**src/rtl/mips_hazard_scoreboard_if.sv**
```systemverilog
// rtl/mips_hazard_scoreboard_if.sv - D-stage issue / hazard-response bundle for mips_hazard_scoreboard
//
// master : D-stage issue logic (drives the candidate instruction, receives stall/bypass)
// slave  : mips_hazard_scoreboard
//   issue_valid / issue_wen / issue_waddr / issue_lat : candidate instruction and its producer latency
//   issue_rd_addr / issue_rd_used                       : NRD source ports, port p at [p*AW +: AW]
//   flush                                               : squash the D-stage instruction this cycle
//   stall / fwd_sel                                     : hold F/D, per-port bypass select (port p at [p*SW +: SW])
interface mips_hazard_scoreboard_if #(
    parameter int AW  = 5,
    parameter int NRD = 2,
    parameter int SW  = 3
);
    logic               issue_valid;
    logic               issue_wen;
    logic [AW-1:0]      issue_waddr;
    logic [SW-1:0]      issue_lat;
    logic [NRD*AW-1:0]  issue_rd_addr;
    logic [NRD-1:0]     issue_rd_used;
    logic               flush;
    logic               stall;
    logic [NRD*SW-1:0]  fwd_sel;

    modport master (
        output issue_valid, issue_wen, issue_waddr, issue_lat,
        output issue_rd_addr, issue_rd_used, flush,
        input  stall, fwd_sel
    );

    modport slave (
        input  issue_valid, issue_wen, issue_waddr, issue_lat,
        input  issue_rd_addr, issue_rd_used, flush,
        output stall, fwd_sel
    );
endinterface

```
**src/rtl/mips_hazard_scoreboard.sv**
```systemverilog
// rtl/mips_hazard_scoreboard.sv - per-register pending-latency scoreboard with in-flight bypass tracker
//
// Ports:
//   clk, rst_n     : clock, asynchronous active-low reset
//   bus (slave)    : issue request from the D stage, stall and per-port bypass select back
//   pend_mask      : bit r set while register r still has cycles outstanding (bit 0 always 0)
//   perf_stall_cnt : saturating stall-cycle counter
// Optional feature macro: MIPS_HAZARD_SCOREBOARD_PERF_EN
//   defined   -> perf_stall_cnt counts stall cycles, saturating at 32'hFFFF_FFFF
//   undefined -> perf_stall_cnt is tied to 0
module mips_hazard_scoreboard #(
    parameter int NREG  = 32,
    parameter int AW    = 5,
    parameter int NRD   = 2,
    parameter int DEPTH = 4,
    parameter int SW    = $clog2(DEPTH + 1)
) (
    input  logic                     clk,
    input  logic                     rst_n,
    mips_hazard_scoreboard_if.slave  bus,
    output logic [NREG-1:0]          pend_mask,
    output logic [31:0]              perf_stall_cnt
);

    logic [SW-1:0] cnt   [NREG];
    logic          trk_v [1:DEPTH];
    logic [AW-1:0] trk_a [1:DEPTH];

    logic [SW-1:0] lat_sat;
    logic          raw, waw, acc, wr_track;

    // Out-of-range latencies are clamped so the counter never outlives the tracker.
    assign lat_sat  = (bus.issue_lat > SW'(DEPTH)) ? SW'(DEPTH) : bus.issue_lat;
    assign wr_track = bus.issue_wen && (bus.issue_waddr != '0);

    always_comb begin
        raw = 1'b0;
        for (int p = 0; p < NRD; p++) begin
            if (bus.issue_rd_used[p] && (bus.issue_rd_addr[p*AW +: AW] != '0)
                && (cnt[bus.issue_rd_addr[p*AW +: AW]] != '0))
                raw = 1'b1;
        end
        raw = raw && bus.issue_valid;
        // A younger write may only proceed if it cannot retire ahead of the older one.
        waw = bus.issue_valid && wr_track && (cnt[bus.issue_waddr] > lat_sat);
    end

    assign bus.stall = (raw || waw) && !bus.flush;
    assign acc       = bus.issue_valid && !bus.stall && !bus.flush;

    // Per-port bypass: the youngest matching in-flight stage wins.
    always_comb begin
        bus.fwd_sel = '0;
        for (int p = 0; p < NRD; p++) begin
            for (int k = DEPTH; k >= 1; k--) begin
                if (trk_v[k] && (trk_a[k] == bus.issue_rd_addr[p*AW +: AW]))
                    bus.fwd_sel[p*SW +: SW] = SW'(k);
            end
            if (!bus.issue_rd_used[p] || (bus.issue_rd_addr[p*AW +: AW] == '0))
                bus.fwd_sel[p*SW +: SW] = '0;
        end
    end

    always_comb begin
        pend_mask = '0;
        for (int r = 1; r < NREG; r++)
            pend_mask[r] = (cnt[r] != '0);
    end

    always_ff @(posedge clk or negedge rst_n) begin
        if (!rst_n) begin
            for (int r = 0; r < NREG; r++)
                cnt[r] <= '0;
        end else begin
            cnt[0] <= '0;
            for (int r = 1; r < NREG; r++) begin
                if (acc && wr_track && (bus.issue_waddr == AW'(r)))
                    cnt[r] <= lat_sat;
                else if (cnt[r] != '0)
                    cnt[r] <= cnt[r] - 1'b1;
            end
        end
    end

    // Stalled or flushed issues enter as bubbles; the back end never stalls.
    always_ff @(posedge clk or negedge rst_n) begin
        if (!rst_n) begin
            for (int k = 1; k <= DEPTH; k++) begin
                trk_v[k] <= 1'b0;
                trk_a[k] <= '0;
            end
        end else begin
            trk_v[1] <= acc && wr_track;
            trk_a[1] <= bus.issue_waddr;
            for (int k = 2; k <= DEPTH; k++) begin
                trk_v[k] <= trk_v[k-1];
                trk_a[k] <= trk_a[k-1];
            end
        end
    end

`ifdef MIPS_HAZARD_SCOREBOARD_PERF_EN
    always_ff @(posedge clk or negedge rst_n) begin
        if (!rst_n)
            perf_stall_cnt <= '0;
        else if (bus.stall && (perf_stall_cnt != 32'hFFFF_FFFF))
            perf_stall_cnt <= perf_stall_cnt + 32'd1;
    end
`else
    assign perf_stall_cnt = 32'd0;
`endif

`ifndef SYNTHESIS
    lat_legal: assert property (@(posedge clk) disable iff (!rst_n)
        !(bus.issue_valid && (bus.issue_lat > SW'(DEPTH))));
`endif

endmodule

```
**src/flat_wrapper.sv**
```systemverilog
// flat-port wrapper written by rule: the top's interface ports become plain ports
module mips_hazard_scoreboard_flat 
#(
    parameter int NREG  = 32,
    parameter int AW    = 5,
    parameter int NRD   = 2,
    parameter int DEPTH = 4,
    parameter int SW    = $clog2(DEPTH + 1)
)
  (clk, rst_n, pend_mask, perf_stall_cnt, bus_issue_valid, bus_issue_wen, bus_issue_waddr, bus_issue_lat, bus_issue_rd_addr, bus_issue_rd_used, bus_flush, bus_stall, bus_fwd_sel);
  mips_hazard_scoreboard_if #(.AW(AW), .NRD(NRD), .SW(SW)) bus_i ();
  input  logic clk;
  input  logic rst_n;
  output logic [NREG-1:0] pend_mask;
  output logic [31:0] perf_stall_cnt;
  input wire logic [$bits(bus_i.issue_valid)-1:0] bus_issue_valid;
  input wire logic [$bits(bus_i.issue_wen)-1:0] bus_issue_wen;
  input wire logic [$bits(bus_i.issue_waddr)-1:0] bus_issue_waddr;
  input wire logic [$bits(bus_i.issue_lat)-1:0] bus_issue_lat;
  input wire logic [$bits(bus_i.issue_rd_addr)-1:0] bus_issue_rd_addr;
  input wire logic [$bits(bus_i.issue_rd_used)-1:0] bus_issue_rd_used;
  input wire logic [$bits(bus_i.flush)-1:0] bus_flush;
  output wire logic [$bits(bus_i.stall)-1:0] bus_stall;
  output wire logic [$bits(bus_i.fwd_sel)-1:0] bus_fwd_sel;
  assign bus_i.issue_valid = bus_issue_valid;
  assign bus_i.issue_wen = bus_issue_wen;
  assign bus_i.issue_waddr = bus_issue_waddr;
  assign bus_i.issue_lat = bus_issue_lat;
  assign bus_i.issue_rd_addr = bus_issue_rd_addr;
  assign bus_i.issue_rd_used = bus_issue_rd_used;
  assign bus_i.flush = bus_flush;
  assign bus_stall = bus_i.stall;
  assign bus_fwd_sel = bus_i.fwd_sel;
  mips_hazard_scoreboard #(.NREG(NREG), .AW(AW), .NRD(NRD), .DEPTH(DEPTH), .SW(SW)) u_core (.clk(clk), .rst_n(rst_n), .bus(bus_i), .pend_mask(pend_mask), .perf_stall_cnt(perf_stall_cnt));
endmodule
```
**config.mk**
```make
export PLATFORM = ihp-sg13g2
export DESIGN_NAME = mips_hazard_scoreboard_flat
export DESIGN_NICKNAME = d
export VERILOG_FILES = /design/src/rtl/mips_hazard_scoreboard_if.sv /design/src/rtl/mips_hazard_scoreboard.sv /design/src/flat_wrapper.sv
export SDC_FILE = /design/constraint.sdc
export NUM_CORES = 1
export LEC_CHECK = 0
export ABC_AREA = 0
export BUFFER_PORTS_ARGS = -buffer_cell sg13g2_buf_2
export CAP_MARGIN = 20
export CORE_MARGIN = 18
export CORE_UTILIZATION = 30
export CTS_CLUSTER_DIAMETER = 50
export DETAILED_ROUTE_END_ITERATION = 6
export PLACE_DENSITY = 0.5
export SLEW_MARGIN = 10
export SYNTH_ARGS = -nofsm -noshare
export SYNTH_HDL_FRONTEND = slang
export SYNTH_SLANG_ARGS = --single-unit
```
**constraint.sdc**
```tcl
create_clock -name clk -period 2.7 [get_ports clk]
set_input_delay 0.27 -clock clk [delete_from_list [all_inputs] [get_ports clk]]
set_output_delay 0.27 -clock clk [all_outputs]
set_load 0.03 [all_outputs]
```
**ihp-sg13g2_excerpts/config.mk**
```make
# From ihp-sg13g2/config.mk (excerpt)
# The design's config.mk overrides what is set with ?=.
export DONT_USE_CELLS += \
sg13g2_lgcp_1 \
sg13g2_sighold \
sg13g2_slgcp_1 \
sg13g2_dfrbp_2
export IO_PLACER_V ?= Metal2
export IO_PLACER_H ?= Metal3
export CORE_MARGIN ?= 17.5
export PLACE_DENSITY ?= 0.65
export MIN_ROUTING_LAYER    ?= Metal2
export MAX_ROUTING_LAYER    ?= Metal5
```
**ihp-sg13g2_excerpts/tech.lef**
```lef
# From ihp-sg13g2/lef/sg13g2_tech.lef (excerpt)
LAYER Metal2
  TYPE ROUTING ;
  DIRECTION VERTICAL ;
  PITCH 0.48 ;
  WIDTH 0.20 ;
END Metal2
LAYER Metal3
  TYPE ROUTING ;
  DIRECTION HORIZONTAL ;
  PITCH 0.42 ;
  WIDTH 0.20 ;
END Metal3
LAYER Metal4
  TYPE ROUTING ;
  DIRECTION VERTICAL ;
  PITCH 0.48 ;
  WIDTH 0.20 ;
END Metal4
LAYER Metal5
  TYPE ROUTING ;
  DIRECTION HORIZONTAL ;
  PITCH 0.42 ;
  WIDTH 0.20 ;
END Metal5
# From ihp-sg13g2/lef/sg13g2_stdcell.lef (excerpt)
SITE CoreSite
  CLASS CORE ;
  SIZE 0.48 BY 3.78 ;
END CoreSite
```
**ihp-sg13g2_excerpts/setRC.tcl**
```tcl
# From ihp-sg13g2/setRC.tcl (excerpt)
# kohm/um and pF/um, for estimates until the routed wires are extracted.
set_layer_rc -layer Metal2 -resistance 2.53519E-03 -capacitance 1.69121E-04
set_layer_rc -layer Metal3 -resistance 1.54329E-03 -capacitance 1.82832E-04
set_layer_rc -layer Metal4 -resistance 6.31424E-04 -capacitance 1.66454E-04
set_layer_rc -layer Metal5 -resistance 6.84051E-04 -capacitance 8.57431E-05
set_wire_rc -signal -resistance 2.07259E-03 -capacitance 1.73072E-04
set_wire_rc -clock -resistance 2.48603E-03 -capacitance 1.44812E-04
```
**ihp-sg13g2_excerpts/cells.lib**
```liberty
/* Excerpt of the cell library that the flow read, with its values unchanged. Cells: for some kinds
   of gate, the type with the most instances after synthesis of run 1. Some cells of the worst setup
   path after layout of run 1 are included. Delay tables are given for some arcs of that path.
   Further tables are examples, with their first few index points only. Everything else is left out.
   */
/* ihp-sg13g2/lib/sg13g2_stdcell_typ_1p20V_25C.lib */
library (sg13g2_stdcell_typ_1p20V_25C) {
  delay_model : table_lookup;
  capacitive_load_unit (1,pf);
  leakage_power_unit : "1pW";
  time_unit : "1ns";
  voltage_unit : "1V";
  nom_temperature : 25;
  nom_voltage : 1.2;
  operating_conditions (sg13g2_stdcell_typ_1p20V_25C) {
    process : 1;
    temperature : 25;
    voltage : 1.2;
  }
  lu_table_template (TIMING_DELAY_7x7ds1) {
    variable_1 : input_net_transition;
    variable_2 : total_output_net_capacitance;
  }
  power_lut_template (passive_POWER_7x1ds1) {
    variable_1 : input_transition_time;
  }
  cell (sg13g2_buf_2) {
    area : 9.072;
    pin (X) {
      direction : "output";
      function : "A";
      timing () {
        related_pin : "A";
        timing_sense : positive_unate;
        timing_type : combinational;
        cell_fall (TIMING_DELAY_7x7ds1) {
          index_1 ("0.0186, 0.0966, 0.174, 0.3294, 0.6408, 1.263, 2.5074");
          index_2 ("0.001, 0.0468, 0.078, 0.1296, 0.216, 0.36, 0.6");
          values ( \
            "0.0610477, 0.122568, 0.157706, 0.215185, 0.311077, 0.470558, 0.736255", \
            "0.0973287, 0.160149, 0.195372, 0.252816, 0.348678, 0.508213, 0.773823", \
            "0.121182, 0.185907, 0.221283, 0.278717, 0.374545, 0.533945, 0.799671", \
            "0.154834, 0.224317, 0.259635, 0.317004, 0.4127, 0.572011, 0.837483", \
            "0.200369, 0.278554, 0.314848, 0.371552, 0.466412, 0.625818, 0.890958", \
            "0.25536, 0.348347, 0.386094, 0.442896, 0.537948, 0.696205, 0.961124", \
            "0.323575, 0.436744, 0.478766, 0.539276, 0.635419, 0.794093, 1.05872" \
          );
        }
      }
    }
    pin (A) {
      direction : "input";
      capacitance : 0.00261926;
    }
  }
  cell (sg13g2_dfrbpq_1) {
    area : 48.9888;
    cell_leakage_power : 510.516;
    pin (Q) {
      direction : "output";
      function : "IQ";
    }
    pin (CLK) {
      direction : "input";
      capacitance : 0.00276968;
      internal_power () {
        rise_power (passive_POWER_7x1ds1) {
          index_1 ("0.0186, 0.0966, 0.174");
          values ( \
            "0.0110468, 0.0106605, 0.0106869" \
          );
        }
      }
    }
    pin (D) {
      direction : "input";
      capacitance : 0.00141962;
    }
    pin (RESET_B) {
      direction : "input";
      capacitance : 0.00508666;
    }
    ff (IQ,IQN) {
      clear : "RESET_B'";
      clocked_on : "CLK";
      next_state : "D";
    }
  }
  cell (sg13g2_mux2_1) {
    area : 18.144;
    cell_leakage_power : 246.339;
    pin (X) {
      direction : "output";
      function : "(!S*A0)+(S*A1)";
    }
    pin (A0) {
      direction : "input";
      capacitance : 0.00278055;
    }
    pin (A1) {
      direction : "input";
      capacitance : 0.00288461;
    }
    pin (S) {
      direction : "input";
      capacitance : 0.00505031;
    }
  }
  cell (sg13g2_nor2_1) {
    area : 7.2576;
    cell_leakage_power : 82.9235;
    pin (Y) {
      direction : "output";
      function : "!(A+B)";
    }
    pin (A) {
      direction : "input";
      capacitance : 0.00304068;
    }
    pin (B) {
      direction : "input";
      capacitance : 0.00291906;
    }
  }
  cell (sg13g2_o21ai_1) {
    area : 9.072;
    cell_leakage_power : 126.64;
    pin (Y) {
      direction : "output";
      function : "!((A1+A2)*B1)";
    }
    pin (A1) {
      direction : "input";
      capacitance : 0.00337155;
    }
    pin (A2) {
      direction : "input";
      capacitance : 0.0033406;
    }
    pin (B1) {
      direction : "input";
      capacitance : 0.00320963;
    }
  }
  cell (sg13g2_or4_1) {
    area : 14.5152;
    pin (X) {
      direction : "output";
      function : "(A+B+C+D)";
      timing () {
        related_pin : "D";
        timing_sense : positive_unate;
        timing_type : combinational;
        cell_rise (TIMING_DELAY_7x7ds1) {
          index_1 ("0.0186, 0.0966, 0.174, 0.3294, 0.6408, 1.263, 2.5074");
          index_2 ("0.001, 0.0234, 0.039, 0.0648, 0.108, 0.18, 0.3");
          values ( \
            "0.0574762, 0.123888, 0.167365, 0.239111, 0.358926, 0.557942, 0.890009", \
            "0.0945454, 0.161884, 0.205527, 0.277155, 0.396781, 0.59688, 0.928503", \
            "0.11793, 0.186683, 0.230225, 0.301847, 0.421452, 0.620943, 0.953191", \
            "0.150864, 0.222901, 0.266401, 0.337648, 0.457208, 0.656792, 0.988949", \
            "0.195099, 0.276421, 0.319606, 0.390295, 0.50983, 0.708066, 1.0403", \
            "0.250594, 0.348036, 0.392031, 0.462779, 0.581346, 0.780264, 1.11152", \
            "0.313451, 0.435825, 0.485233, 0.557206, 0.676973, 0.875791, 1.20862" \
          );
        }
      }
    }
    pin (A) {
      direction : "input";
      capacitance : 0.00258785;
    }
    pin (B) {
      direction : "input";
      capacitance : 0.00249715;
    }
    pin (C) {
      direction : "input";
      capacitance : 0.00246439;
    }
    pin (D) {
      direction : "input";
      capacitance : 0.00238229;
    }
  }
}
```
Cells and area after synthesis of run 1, for the excerpt's cell types.
Instances and area: dfrbpq_1 (count 117, area 5731.7 um2); o21ai_1 (count 84, area 762.0 um2); mux2_1 (count 80, area 1451.5 um2); nor2_1 (count 65, area 471.7 um2); buf_2 (count 32, area 290.3 um2); or4_1 (count 3, area 43.5 um2); types not in the excerpt (30) (count 522, area 6116.0 um2); all cells (count 903, area 14866.9 um2).

Cell delays on the worst setup path of the routed design of run 1. Loads are pin plus wire capacitance. Wire resistance can move a delay away from a plain table lookup.

Kind: reg2out. Launch clock arrival: 0.3714 ns.

Arc by arc: dfrbpq_1 (arc CLK to Q, edges rise to fall, input wire delay 0.0000 ns, input slew 0.0255 ns, load capacitance 0.0308 pF, cell delay 0.2284 ns, output arrival 0.5999 ns); nor3_1 (arc C to Y, edges fall to rise, input wire delay 0.0008 ns, input slew 0.1001 ns, load capacitance 0.0347 pF, cell delay 0.3859 ns, output arrival 0.9866 ns); a21oi_1 (arc A2 to Y, edges rise to fall, input wire delay 0.0008 ns, input slew 0.4540 ns, load capacitance 0.0092 pF, cell delay 0.1915 ns, output arrival 1.1788 ns); nor4_1 (arc D to Y, edges fall to rise, input wire delay 0.0001 ns, input slew 0.1221 ns, load capacitance 0.0076 pF, cell delay 0.1819 ns, output arrival 1.3608 ns); or4_1 (arc D to X, edges rise to rise, input wire delay 0.0001 ns, input slew 0.1890 ns, load capacitance 0.0085 pF, cell delay 0.1442 ns, output arrival 1.5051 ns); a221oi_1 (arc C1 to Y, edges rise to fall, input wire delay 0.0001 ns, input slew 0.0487 ns, load capacitance 0.0115 pF, cell delay 0.0628 ns, output arrival 1.5680 ns); a22oi_1 (arc B2 to Y, edges fall to rise, input wire delay 0.0002 ns, input slew 0.1237 ns, load capacitance 0.0315 pF, cell delay 0.2749 ns, output arrival 1.8432 ns); a21oi_1 (arc A2 to Y, edges rise to fall, input wire delay 0.0010 ns, input slew 0.2909 ns, load capacitance 0.0112 pF, cell delay 0.1732 ns, output arrival 2.0174 ns); buf_2 (arc A to X, edges fall to fall, input wire delay 0.0002 ns, input slew 0.1125 ns, load capacitance 0.0338 pF, cell delay 0.1471 ns, output arrival 2.1647 ns).

Arrival: 2.1652 ns. Required time: 2.4300 ns. Setup slack: 0.2648 ns.

==> impl_results.md, run 1 <==
- Buffers on Ports: 62
- Highest net fanout along the worst path: 6
- CP max stage delay: 390 ps
- Final setup violation count: 0
- Filler instances: 3177
- Hold Path End: u_core.trk_a[16]
- Vias post-DR: 6877
- Antenna diodes: 0
- Final wirelength: 37500 um
- Count leader, synth: dfrbpq_1
- Share of the synthesized area in the top cell type: 0.386
- Max-fanout violation count: 1
- Final Critical Period: 2440 ps
- Primary FF master, synth: dfrbpq_1
- Req. time, crit path: 2430 ps
- Post-CTS Hold Buffers: 0
- Post-synthesis cell count: 903
- Worst R2R Path Depth: 10
- Layout Cells excl Fill: 1014
- First-pass GRT wire length: 55400 um
- Cell Rows: 58
- Synthesis-stage register bit count: 117
- CP endpoint kind: primary output
- Critical path arrival: 2170 ps
- Hold_sp: bus_issue_waddr[1]
- Overall routing resource usage: 0.0740
- Failing checks: fanout limit
- Most frequent cell on the critical path: a21oi_1
- Num CTS Buffers: 49
- CP startpoint kind: flip-flop
- R2R setup slack: 320 ps
- Vias/cell: 6.78
- Worst-path clk slew: 30 ps
- CTS tree: done
- Share of post-route cells with drive strength above 1: 0.144
- Ys Warns: 1
- Final net count: 1030
- Setup TNS: 0 ps
- TritonCTS Sinks: 117
- Chip height: 259 um
- Area leader, netlist: dfrbpq_1
- Post-route DRC violation count: 0
- Max cap viols: 0
- Worst Tran Pin Value: 456 ps
- Commonest cells in the netlist: 117 x dfrbpq_1, 84 x o21ai_1, 80 x mux2_1
- Fin crit share: 0.902
- Initial Util: 0.305
- GR Overflow Total: 0
- LEAKAGE: 2100 nW
- Seq/Total Area, Yosys: 0.386
- Slowest-stage cell, CP: nor3_1
- Max IR drop VDD: 2.91 mV
- PwrDens: 342 nW/um^2
- Vias in the first global route: 7198
- Core area: 48700 sq um
- H-tree depth: 5
- Die ar.: 66900 sq um
- Clock insertion delay at the later pin of the skew report: 370 ps
- Reg2Reg Capture Point: u_core.cnt[33]
- Sequential standard cell area: 5730 sq um
- Hold Path Depth: 1
- Largest net degree at the start of global routing: 17
- Placed insts: 954
- Post-DR wirelength/cell: 37.0 um
- Clock root buffer: buf_8
- PostCTS Resize Cnt: 0
- Width of the die: 259 um
- Post-DP HPWL: 29800 um
- Clock Path Buffers: 3
- RSZ-0062 raised after global routing: false
- Worst hold-check path type: in -> reg
- Critical path type: reg -> out
- Worst R2R Start: u_core.cnt[72]
- Setup Skew: 11.8 ps
- Antenna violations before repair: 0
- Worst Path Buf+Inv: 1
- Final Hold Fails: 0
- Final Power: 5.65 mW
- Multi-input logic area: 7410 sq um
- Post-DRT Antenna Nets: 0
- Post-CTS Setup Bufs: 0
- Iter 0 DRT Violations: 424
- Worst-path cell chain: nor3_1 -> a21oi_1 -> nor4_1 -> or4_1 -> a221oi_1 -> a22oi_1 -> a21oi_1 -> buf_2
- Fmax: 0.411 GHz
- Finished Core Util: 0.339
- GP Congestion: 0.493
- Synth top area cells: dfrbpq_1 39%, mux2_1 9.8%, mux4_1 6.4%, o21ai_1 5.1%, nor2_1 3.2%
- Max-slew violation count: 0
- Distinct cell type count after synthesis: 36
- Synth Cell Area: 14900 sq um
- Slew HR: 0.818
- Cell family with most CP delay: simple AND/OR/NAND/NOR gates
- I/O pin cnt: 96
- Status: finished with violations
- Tapcell Cnt: 0
- DR pass1 iterations: 5
- Synthesized area per cell: 16.5 sq um
- P&R area growth vs syn: 11.0%
## through the flow
stage | hold WS (ps) | setup WS (ps) | cell area, sq um
2_1_floorplan | 201 | 922 | 15100
3_3_place_gp | 224 | 246 | 14900
3_5_place_dp | 219 | 210 | 14900
4_1_cts | 38.5 | 246 | 16500
5_1_grt | 15.6 | 67.3 | 16500
6_report | 47.7 | 265 | 16500
## sequential cells by signal, indices dropped and copies added (netlist names)
register,count
u_core.trk_v,4
u_core.trk_a,20
u_core.cnt,93
## cell families after synthesis
group | share of synthesized area
muxes | 0.162
and+or+nand+nor | 0.197
other | 0.000488
DFF | 0.386
AOI/OAI and AO/OA | 0.100
buffers and inverters | 0.116
xor gates and xnor gates | 0.0391
## layout by cell type, fill, tap and decap left out, drive strengths merged
cell      n
mux2     80
a221oi   16
tielo    33
a21oi    13
o21ai    84
nand4    28
nor4     23
or2       6
inv      66
nand2b   23
nand2    40
a21o     23
and2     15
or4       3
a22oi     8
buf     194
nand3    26
or3       8
dfrbpq  117
and3      7
xor2     32
nor2     70
nor2b    16
nand3b    2
mux4     25
xnor2     8
nor3     48
## where the power goes
part / total (mW) / internal [mW] / switching (mW)
logic: 0.643 / 0.249 / 0.394
clock network: 2.47 / 1.77 / 0.707
registers: 2.53 / 2.45 / 0.0827
total: 5.65 / 4.46 / 1.18
## worst max path at each step
stage                             startpoint             end  cells past startpoint  slack (ps)
final                         u_core.cnt[72]       bus_stall                      8         260
after floorplan           bus_issue_waddr[3]  u_core.cnt[48]                     11         920
after global placement    bus_issue_waddr[3]  u_core.cnt[33]                     11         250
after CTS                      u_core.cnt[0]       bus_stall                      7         250
after detailed placement  bus_issue_waddr[1]  u_core.cnt[77]                     14         210
after global routing           u_core.cnt[0]       bus_stall                      7          70
## area by class of cell
class / count / area share
clock buffers: 49 / 0.0911
tie cells: 33 / 0.0145
inverters: 55 / 0.0184
repair buffers: 145 / 0.0762
flip-flops and latches: 117 / 0.347
multi-input cells: 604 / 0.449
clock inverters: 11 / 0.00363
## worst reg2reg max path: cells and delay by family, from the launching register on
family	cells	stage delay, ps
flops	1	230
mux	1	200
simple gates	4	1040
compound gates	3	440
buf+inv	2	330
## metal layers
metal   routed length, um  global-route usage  share of wire  vias up
Metal3              18100               0.129           0.48      183
Metal5                 22                   0        0.00059        -
Metal2              18500               0.170           0.49     3261
Metal1                  -                   -              -     3431
Metal4                933            0.000388          0.025        2
(Power assumes the default switching activity.)
==> run 2, diff against run 1 <==
ABC_AREA = 1   (was 0)
==> run 2 against run 1 <==
Effect of this change:
- the run still ends with fanout limit unresolved
- first-iteration DRC count down 9.0%
- hold slack got worse by 5.2 ps
- global-route usage up 0.45 points
- sequential power rose by 6%
- combinational power grew 42%
- core utilization is 0.69 points higher
- critical path type is now reg -> reg
- synthesized cell count grew 29%
- final area grew 1.2%
==> impl_results.md, run 2 <==
- Ys Warns: 1
- Post-route DRC violation count: 0
- R2R setup slack: 320 ps
- Synthesized area per cell: 12.6 sq um
- CP startpoint kind: flip-flop
- Fin crit share: 0.880
- Final setup violation count: 0
- Clock insertion delay at the later pin of the skew report: 370 ps
- RSZ-0062 raised after global routing: false
- Highest net fanout along the worst path: 8
- LEAKAGE: 2040 nW
- Setup TNS: 0 ps
- Status: finished with violations
- Cell Rows: 58
- Post-DP HPWL: 31200 um
- Hold Path Depth: 1
- Hold_sp: bus_issue_waddr[2]
- Vias/cell: 6.01
- Place WS: 84.8 ps
- TritonCTS Sinks: 117
- Initial Util: 0.303
- CTS tree: done
- Chip height: 257 um
- Slew HR: 0.810
- Overall routing resource usage: 0.0785
- Largest family of logic cells by synthesized area: simple AND/OR/NAND/NOR gates
- Layout Cells excl Fill: 1318
- Antenna diodes: 0
- Clock Path Buffers: 3
- Max IR drop VDD: 6.51 mV
- Xor/xnor share of the synthesized area: 0.0228
- Die ar.: 66100 sq um
- Reg2Reg Capture Point: u_core.cnt[19]
- CP endpoint kind: flip-flop
- Area leader, netlist: dfrbpq_1
- Hold Path End: u_core.trk_a[17]
- Failing checks: fanout limit
- P&R area growth vs syn: 13.9%
- Worst hold-check path type: in -> reg
- Max cap viols: 0
- Tapcell Cnt: 0
- Core area: 48300 sq um
- PwrDens: 364 nW/um^2
- Most common cell after layout, fill and taps aside: nand2_1
- Req. time, crit path: 2940 ps
- Fmax: 0.421 GHz
- Max-slew violation count: 0
- Antenna violations before repair: 0
- Biggest register: u_core.cnt
- PostCTS Resize Cnt: 0
- Max-fanout violation count: 1
- H-tree depth: 5
- Vias post-DR: 7921
- Distinct cell type count after synthesis: 36
- Synthesis-stage register bit count: 117
- Worst setup margin: 324 ps
- Vias in the first global route: 7984
- Num CTS Buffers: 49
- Synth top area cells: dfrbpq_1 39%, nand2_1 14%, nor2_1 7.9%, o21ai_1 7.2%, nand3_1 5.5%
- Setup Skew: 12.7 ps
- Commonest cells in the netlist: 281 x nand2_1, 160 x nor2_1, 117 x dfrbpq_1, 117 x o21ai_1, 99 x inv_1
- Simple logic cell fraction of the synthesized area: 0.360
- Filler instances: 3305
- Iter 0 DRT Violations: 386
- DR pass1 iterations: 4
- Worst R2R Path Depth: 16
- Worst R2R Start: u_core.cnt[54]
- Largest register FFs: 93
- First-pass GRT wire length: 58100 um
- Share of the synthesized area in the top cell type: 0.391
- Width of the die: 257 um
- Worst Tran Pin Value: 477 ps
- Post-synthesis compound-gate area fraction: 0.119
- Final net count: 1334
- Post-DR wirelength/cell: 29.7 um
- GR Overflow Total: 0
- GP Congestion: 0.471
- Commonest cells after routing, fill and taps aside: 281 x nand2_1, 160 x nor2_1, 117 x o21ai_1, 117 x dfrbpq_1, 110 x inv_1
- Mux contribution to synthesized area: 0
- Post-DRT Antenna Nets: 0
- I/O pin cnt: 96
- Synth Cell Area: 14700 sq um
- Final Critical Period: 2380 ps
- Critical path arrival: 2620 ps
- Largest regs: u_core.cnt x93, u_core.trk_a x20, u_core.trk_v x4
- Final Hold Fails: 0
- Primary FF master, synth: dfrbpq_1
- Placed insts: 1257
- Post-synthesis cell count: 1163
- Largest net degree at the start of global routing: 17
- Count leader, synth: nand2_1
- Final wirelength: 39100 um
- Share of post-route cells with drive strength above 1: 0.142
- Critical path type: reg -> reg
- Seq/Total Area, Yosys: 0.391
- Buffers on Ports: 62
- Clock root buffer: buf_8
- Worst-path clk slew: 20 ps
-- run 2: changes by cell type after synthesis, sizes merged, moves of 25 or more --
| cell | delta |
|---|---|
| nand2 | +275 |
| nor2 | +111 |
| mux2 | -80 |
| nand3 | +63 |
| inv | +49 |
| buf | -41 |
| a21oi | +36 |
| o21ai | +33 |
| mux4 | -25 |
-- run 2: final cells by class --
cell class / count / area (sq um) / share of cell area
clock inverter: 11 / 59.9 / 0.00359
tie: 33 / 240 / 0.0143
clock buffer: 49 / 1500 / 0.0901
multi-input combinational: 856 / 7350 / 0.440
sequential: 117 / 5730 / 0.343
inverter: 104 / 610 / 0.0365
timing repair buffer: 148 / 1200 / 0.0719
-- run 2: metrics by stage --
stage	hold WS [ps]	area (sq um)	util	power (mW)
final	42.5	16700	0.346	6.08
after global routing	2.60	16700	0.346	6.33
after CTS	11.6	16700	0.346	6.11
after detailed placement	221	15100	0.313	3.61
after global placement	226	15100	0.313	3.61
after floorplan	202	14900	-	3.28
-- run 2: power breakdown --
group          switching [mW]  internal [mW]
Combinational           0.626          0.290
Sequential              0.123           2.55
Clock                   0.725           1.77
Total                    1.47           4.60
-- run 2: what timing repair did --
action	4_1_cts	5_1_grt
hold endpoints to repair	1	0
hold buffers	1	0
setup buffers	0	0
-- run 2: cells by family (layout without fill, tap and decap cells) --
group	after synthesis	count (layout)
buf+inv	189	312
simple gates	650	650
compound gates	183	183
xor+xnor	23	23
flops	117	117
other cells	1	33
-- run 2: worst max path at each step --
stage	start	to	cells past startpoint	slack, ps
2_1_floorplan	bus_issue_waddr[1]	u_core.cnt[49]	20	930
3_3_place_gp	bus_issue_waddr[1]	u_core.cnt[19]	22	180
3_5_place_dp	bus_issue_waddr[1]	u_core.cnt[23]	21	80
4_1_cts	u_core.cnt[84]	u_core.cnt[19]	17	320
5_1_grt	u_core.cnt[84]	u_core.cnt[19]	17	30
6_report	u_core.cnt[54]	u_core.cnt[19]	16	320
-- run 2: worst max-delay path, cell delays in order, from the launching register on --
cell      delay, ps
dfrbpq_1        220
nor3_1          400
nor2_1          100
nor3_1          100
nand2_1          70
nand3_1          50
nand3_1          80
nand2_1          50
nor2_1           40
nor2_2          110
nand3_1         240
nor2_2          180
buf_1           230
inv_1           130
nor2_1          140
nor2b_1          60
nor2_1           50
-- run 2: layer usage --
layer   vias up  global-route usage  routed length, um
Metal3      150               0.130              17900
Metal5        -                   0                  0
Metal2     3710               0.189              20200
Metal1     4061                   -                  -
Metal4        0             0.00177                977
==> run 3, diff against run 2 <==
MAX_ROUTING_LAYER = Metal4   (was not set)
PLACE_DENSITY = not set   (was 0.5)
==> run 3 against run 2 <==
Effect of this change:
- the run still ends with fanout limit unresolved
- first-iteration DRC count grew 40%
- die area is the same
- clock-buffer cell count unchanged
- maximum frequency rose by 2.4%
- hold slack better by 13 ps
- critical path depth is the same
- via count increased by 1.0%
- register-to-register slack improved by 60 ps
- final cell count unchanged
- core utilization hardly changed
- non-clock buffer count unchanged
- routed wire length decreased by 6.4%
- largest cell class unchanged
==> impl_results.md, run 3 (same netlist as run 2, synthesis figures left out) <==
- Final Hold Fails: 0
- Max cap viols: 0
- Post-DRT Antenna Nets: 0
- Largest register FFs: 93
- Initial Util: 0.303
- GP Congestion: 0.576
- Post-route DRC violation count: 0
- Buffers on Ports: 62
- Seq pwr share: 0.440
- Width of the die: 257 um
- DR pass1 iterations: 4
- Req. time, crit path: 2930 ps
- Vias in the first global route: 7786
- Status: finished with violations
- Post-DP HPWL: 28800 um
- Iter 0 DRT Violations: 539
- Largest net degree at the start of global routing: 17
- Fin crit share: 0.859
- I/O pin cnt: 96
- Largest regs: u_core.cnt x93, u_core.trk_a x20, u_core.trk_v x4
- Post-DR wirelength/cell: 27.8 um
- Die ar.: 66100 sq um
- CTS tree: done
- Num CTS Buffers: 49
- CP endpoint kind: flip-flop
- Clock insertion delay at the later pin of the skew report: 390 ps
- TritonCTS Sinks: 117
- WL Metal2: 18600 um
- Commonest cells after routing, fill and taps aside: 281 x nand2_1, 160 x nor2_1, 117 x o21ai_1, 117 x dfrbpq_1, 110 x inv_1
- First-pass GRT wire length: 55000 um
- Metal4 wire length: 1550 um
- Cell Rows: 58
- GR Overflow Total: 0
- Setup TNS: 0 ps
- Share of post-route cells with drive strength above 1: 0.145
- Final net count: 1334
- Final setup violation count: 0
- Fmax: 0.431 GHz
- Antenna diodes: 0
- Antenna violations before repair: 0
- Finished Core Util: 0.346
- Worst-path clk slew: 20 ps
- Most common cell after layout, fill and taps aside: nand2_1
- Biggest register: u_core.cnt
- Dpl cell area: 15100 sq um
- Pint: 4.60 mW
- Clock Path Buffers: 3
- Vias/cell: 6.07
- Worst Tran Pin Value: 445 ps
- Setup Skew: 23.1 ps
- Failing checks: fanout limit
- Max-slew violation count: 0
- Critical path type: reg -> reg
- Vias post-DR: 8004
- LEAKAGE: 2050 nW
- P&R area growth vs syn: 14.1%
- Switching Power: 1.47 mW
- Max IR drop VDD: 5.20 mV
- CP startpoint kind: flip-flop
- Final wirelength: 36600 um
- Final Critical Period: 2320 ps
- Critical path arrival: 2550 ps
- Slew HR: 0.823
- RSZ-0062 raised after global routing: false
- Overall routing resource usage: 0.101
- Metal3 wire length: 16400 um
- Highest net fanout along the worst path: 8
- Core area: 48300 sq um
- Logic pwr share: 0.150
- PwrDens: 363 nW/um^2
- H-tree depth: 5
- Tapcell Cnt: 0
- Clock group share of total power: 0.410
- Post-CTS Setup Bufs: 0
- Final instance area: 16700 sq um
- Final Power: 6.07 mW
- Chip height: 257 um
- Worst hold-check path type: in -> reg
- Clock root buffer: buf_8
- Sw frac: 0.242
- Max-fanout violation count: 1
[run 3: cell types whose count changed in the layout (fill, tap and decap cells not counted), sizes merged]
cell         change
buf              -1
dlygate4sd3      +1
[run 3: per-layer routing]
| metal | vias up | share of wire | global-route usage |
|---|---|---|---|
| Metal1 | 4046 | - | - |
| Metal2 | 3732 | 0.51 | 0.181 |
| Metal3 | 226 | 0.45 | 0.118 |
| Metal4 | 0 | 0.042 | 0 |
| Metal5 | - | 0 | - |
[run 3: what timing repair did]
| item | CTS | global route |
|---|---|---|
| hold buffers | 1 | 1 |
| gates resized for setup | 0 | 0 |
| hold endpoints to repair | 1 | 1 |
[run 3: worst paths after layout]
kind	startpoint	slack [ps]	endpoint	cells past startpoint
setup reg to reg	u_core.cnt[52]	380	u_core.cnt[0]	16
hold reg to reg	u_core.trk_v[2]	220	u_core.trk_v[1]	0
min in group asynchronous	rst_n	130	u_core.cnt[46]	1
max in group asynchronous	rst_n	1750	u_core.cnt[72]	4
hold / removal	bus_issue_waddr[4]	60	u_core.trk_a[19]	1
setup / recovery	u_core.cnt[52]	380	u_core.cnt[0]	16
[run 3: stage by stage]
stage	setup WS, ps	hold WS (ps)	instances
floorplan	934	202	1195
global placement	295	215	1256
detailed placement	275	212	1256
CTS	379	6.21	1317
global route	183	0.472	1318
finish	381	55.2	1318
[run 3: worst max-delay path, stage by stage, from the launching register on]
cell and delay [ps]:
dfrbpq_1 220, nor3_1 350, buf_1 180, nand2_1 60, nand3_1 50, nand2_1 60
nand3_1 50, nand3_1 80, nand2_1 50, nor2_1 40, nor2_2 160, nand3_1 160
nor2_2 140, buf_1 220, buf_1 140, nand2_2 100, o21ai_1 110
[run 3: power groups by stage]
stage	Sequential, mW	Clock [mW]	Combinational (mW)
finish	2.67	2.49	0.913
global route	2.68	2.61	1.03
CTS	2.67	2.50	0.927
detailed placement	2.68	0	0.920
global placement	2.68	0	0.911
floorplan	2.62	0	0.659
[run 3: final cells by class]
type                            count  area (sq um)
Clock buffer                       49          1500
Sequential cell                   117          5730
Timing Repair Buffer              148          1220
Tie cell                           33           240
Multi-Input combinational cell    856          7350
Clock inverter                     11          59.9
Inverter                          104           610
Fill cell                        3221         31600
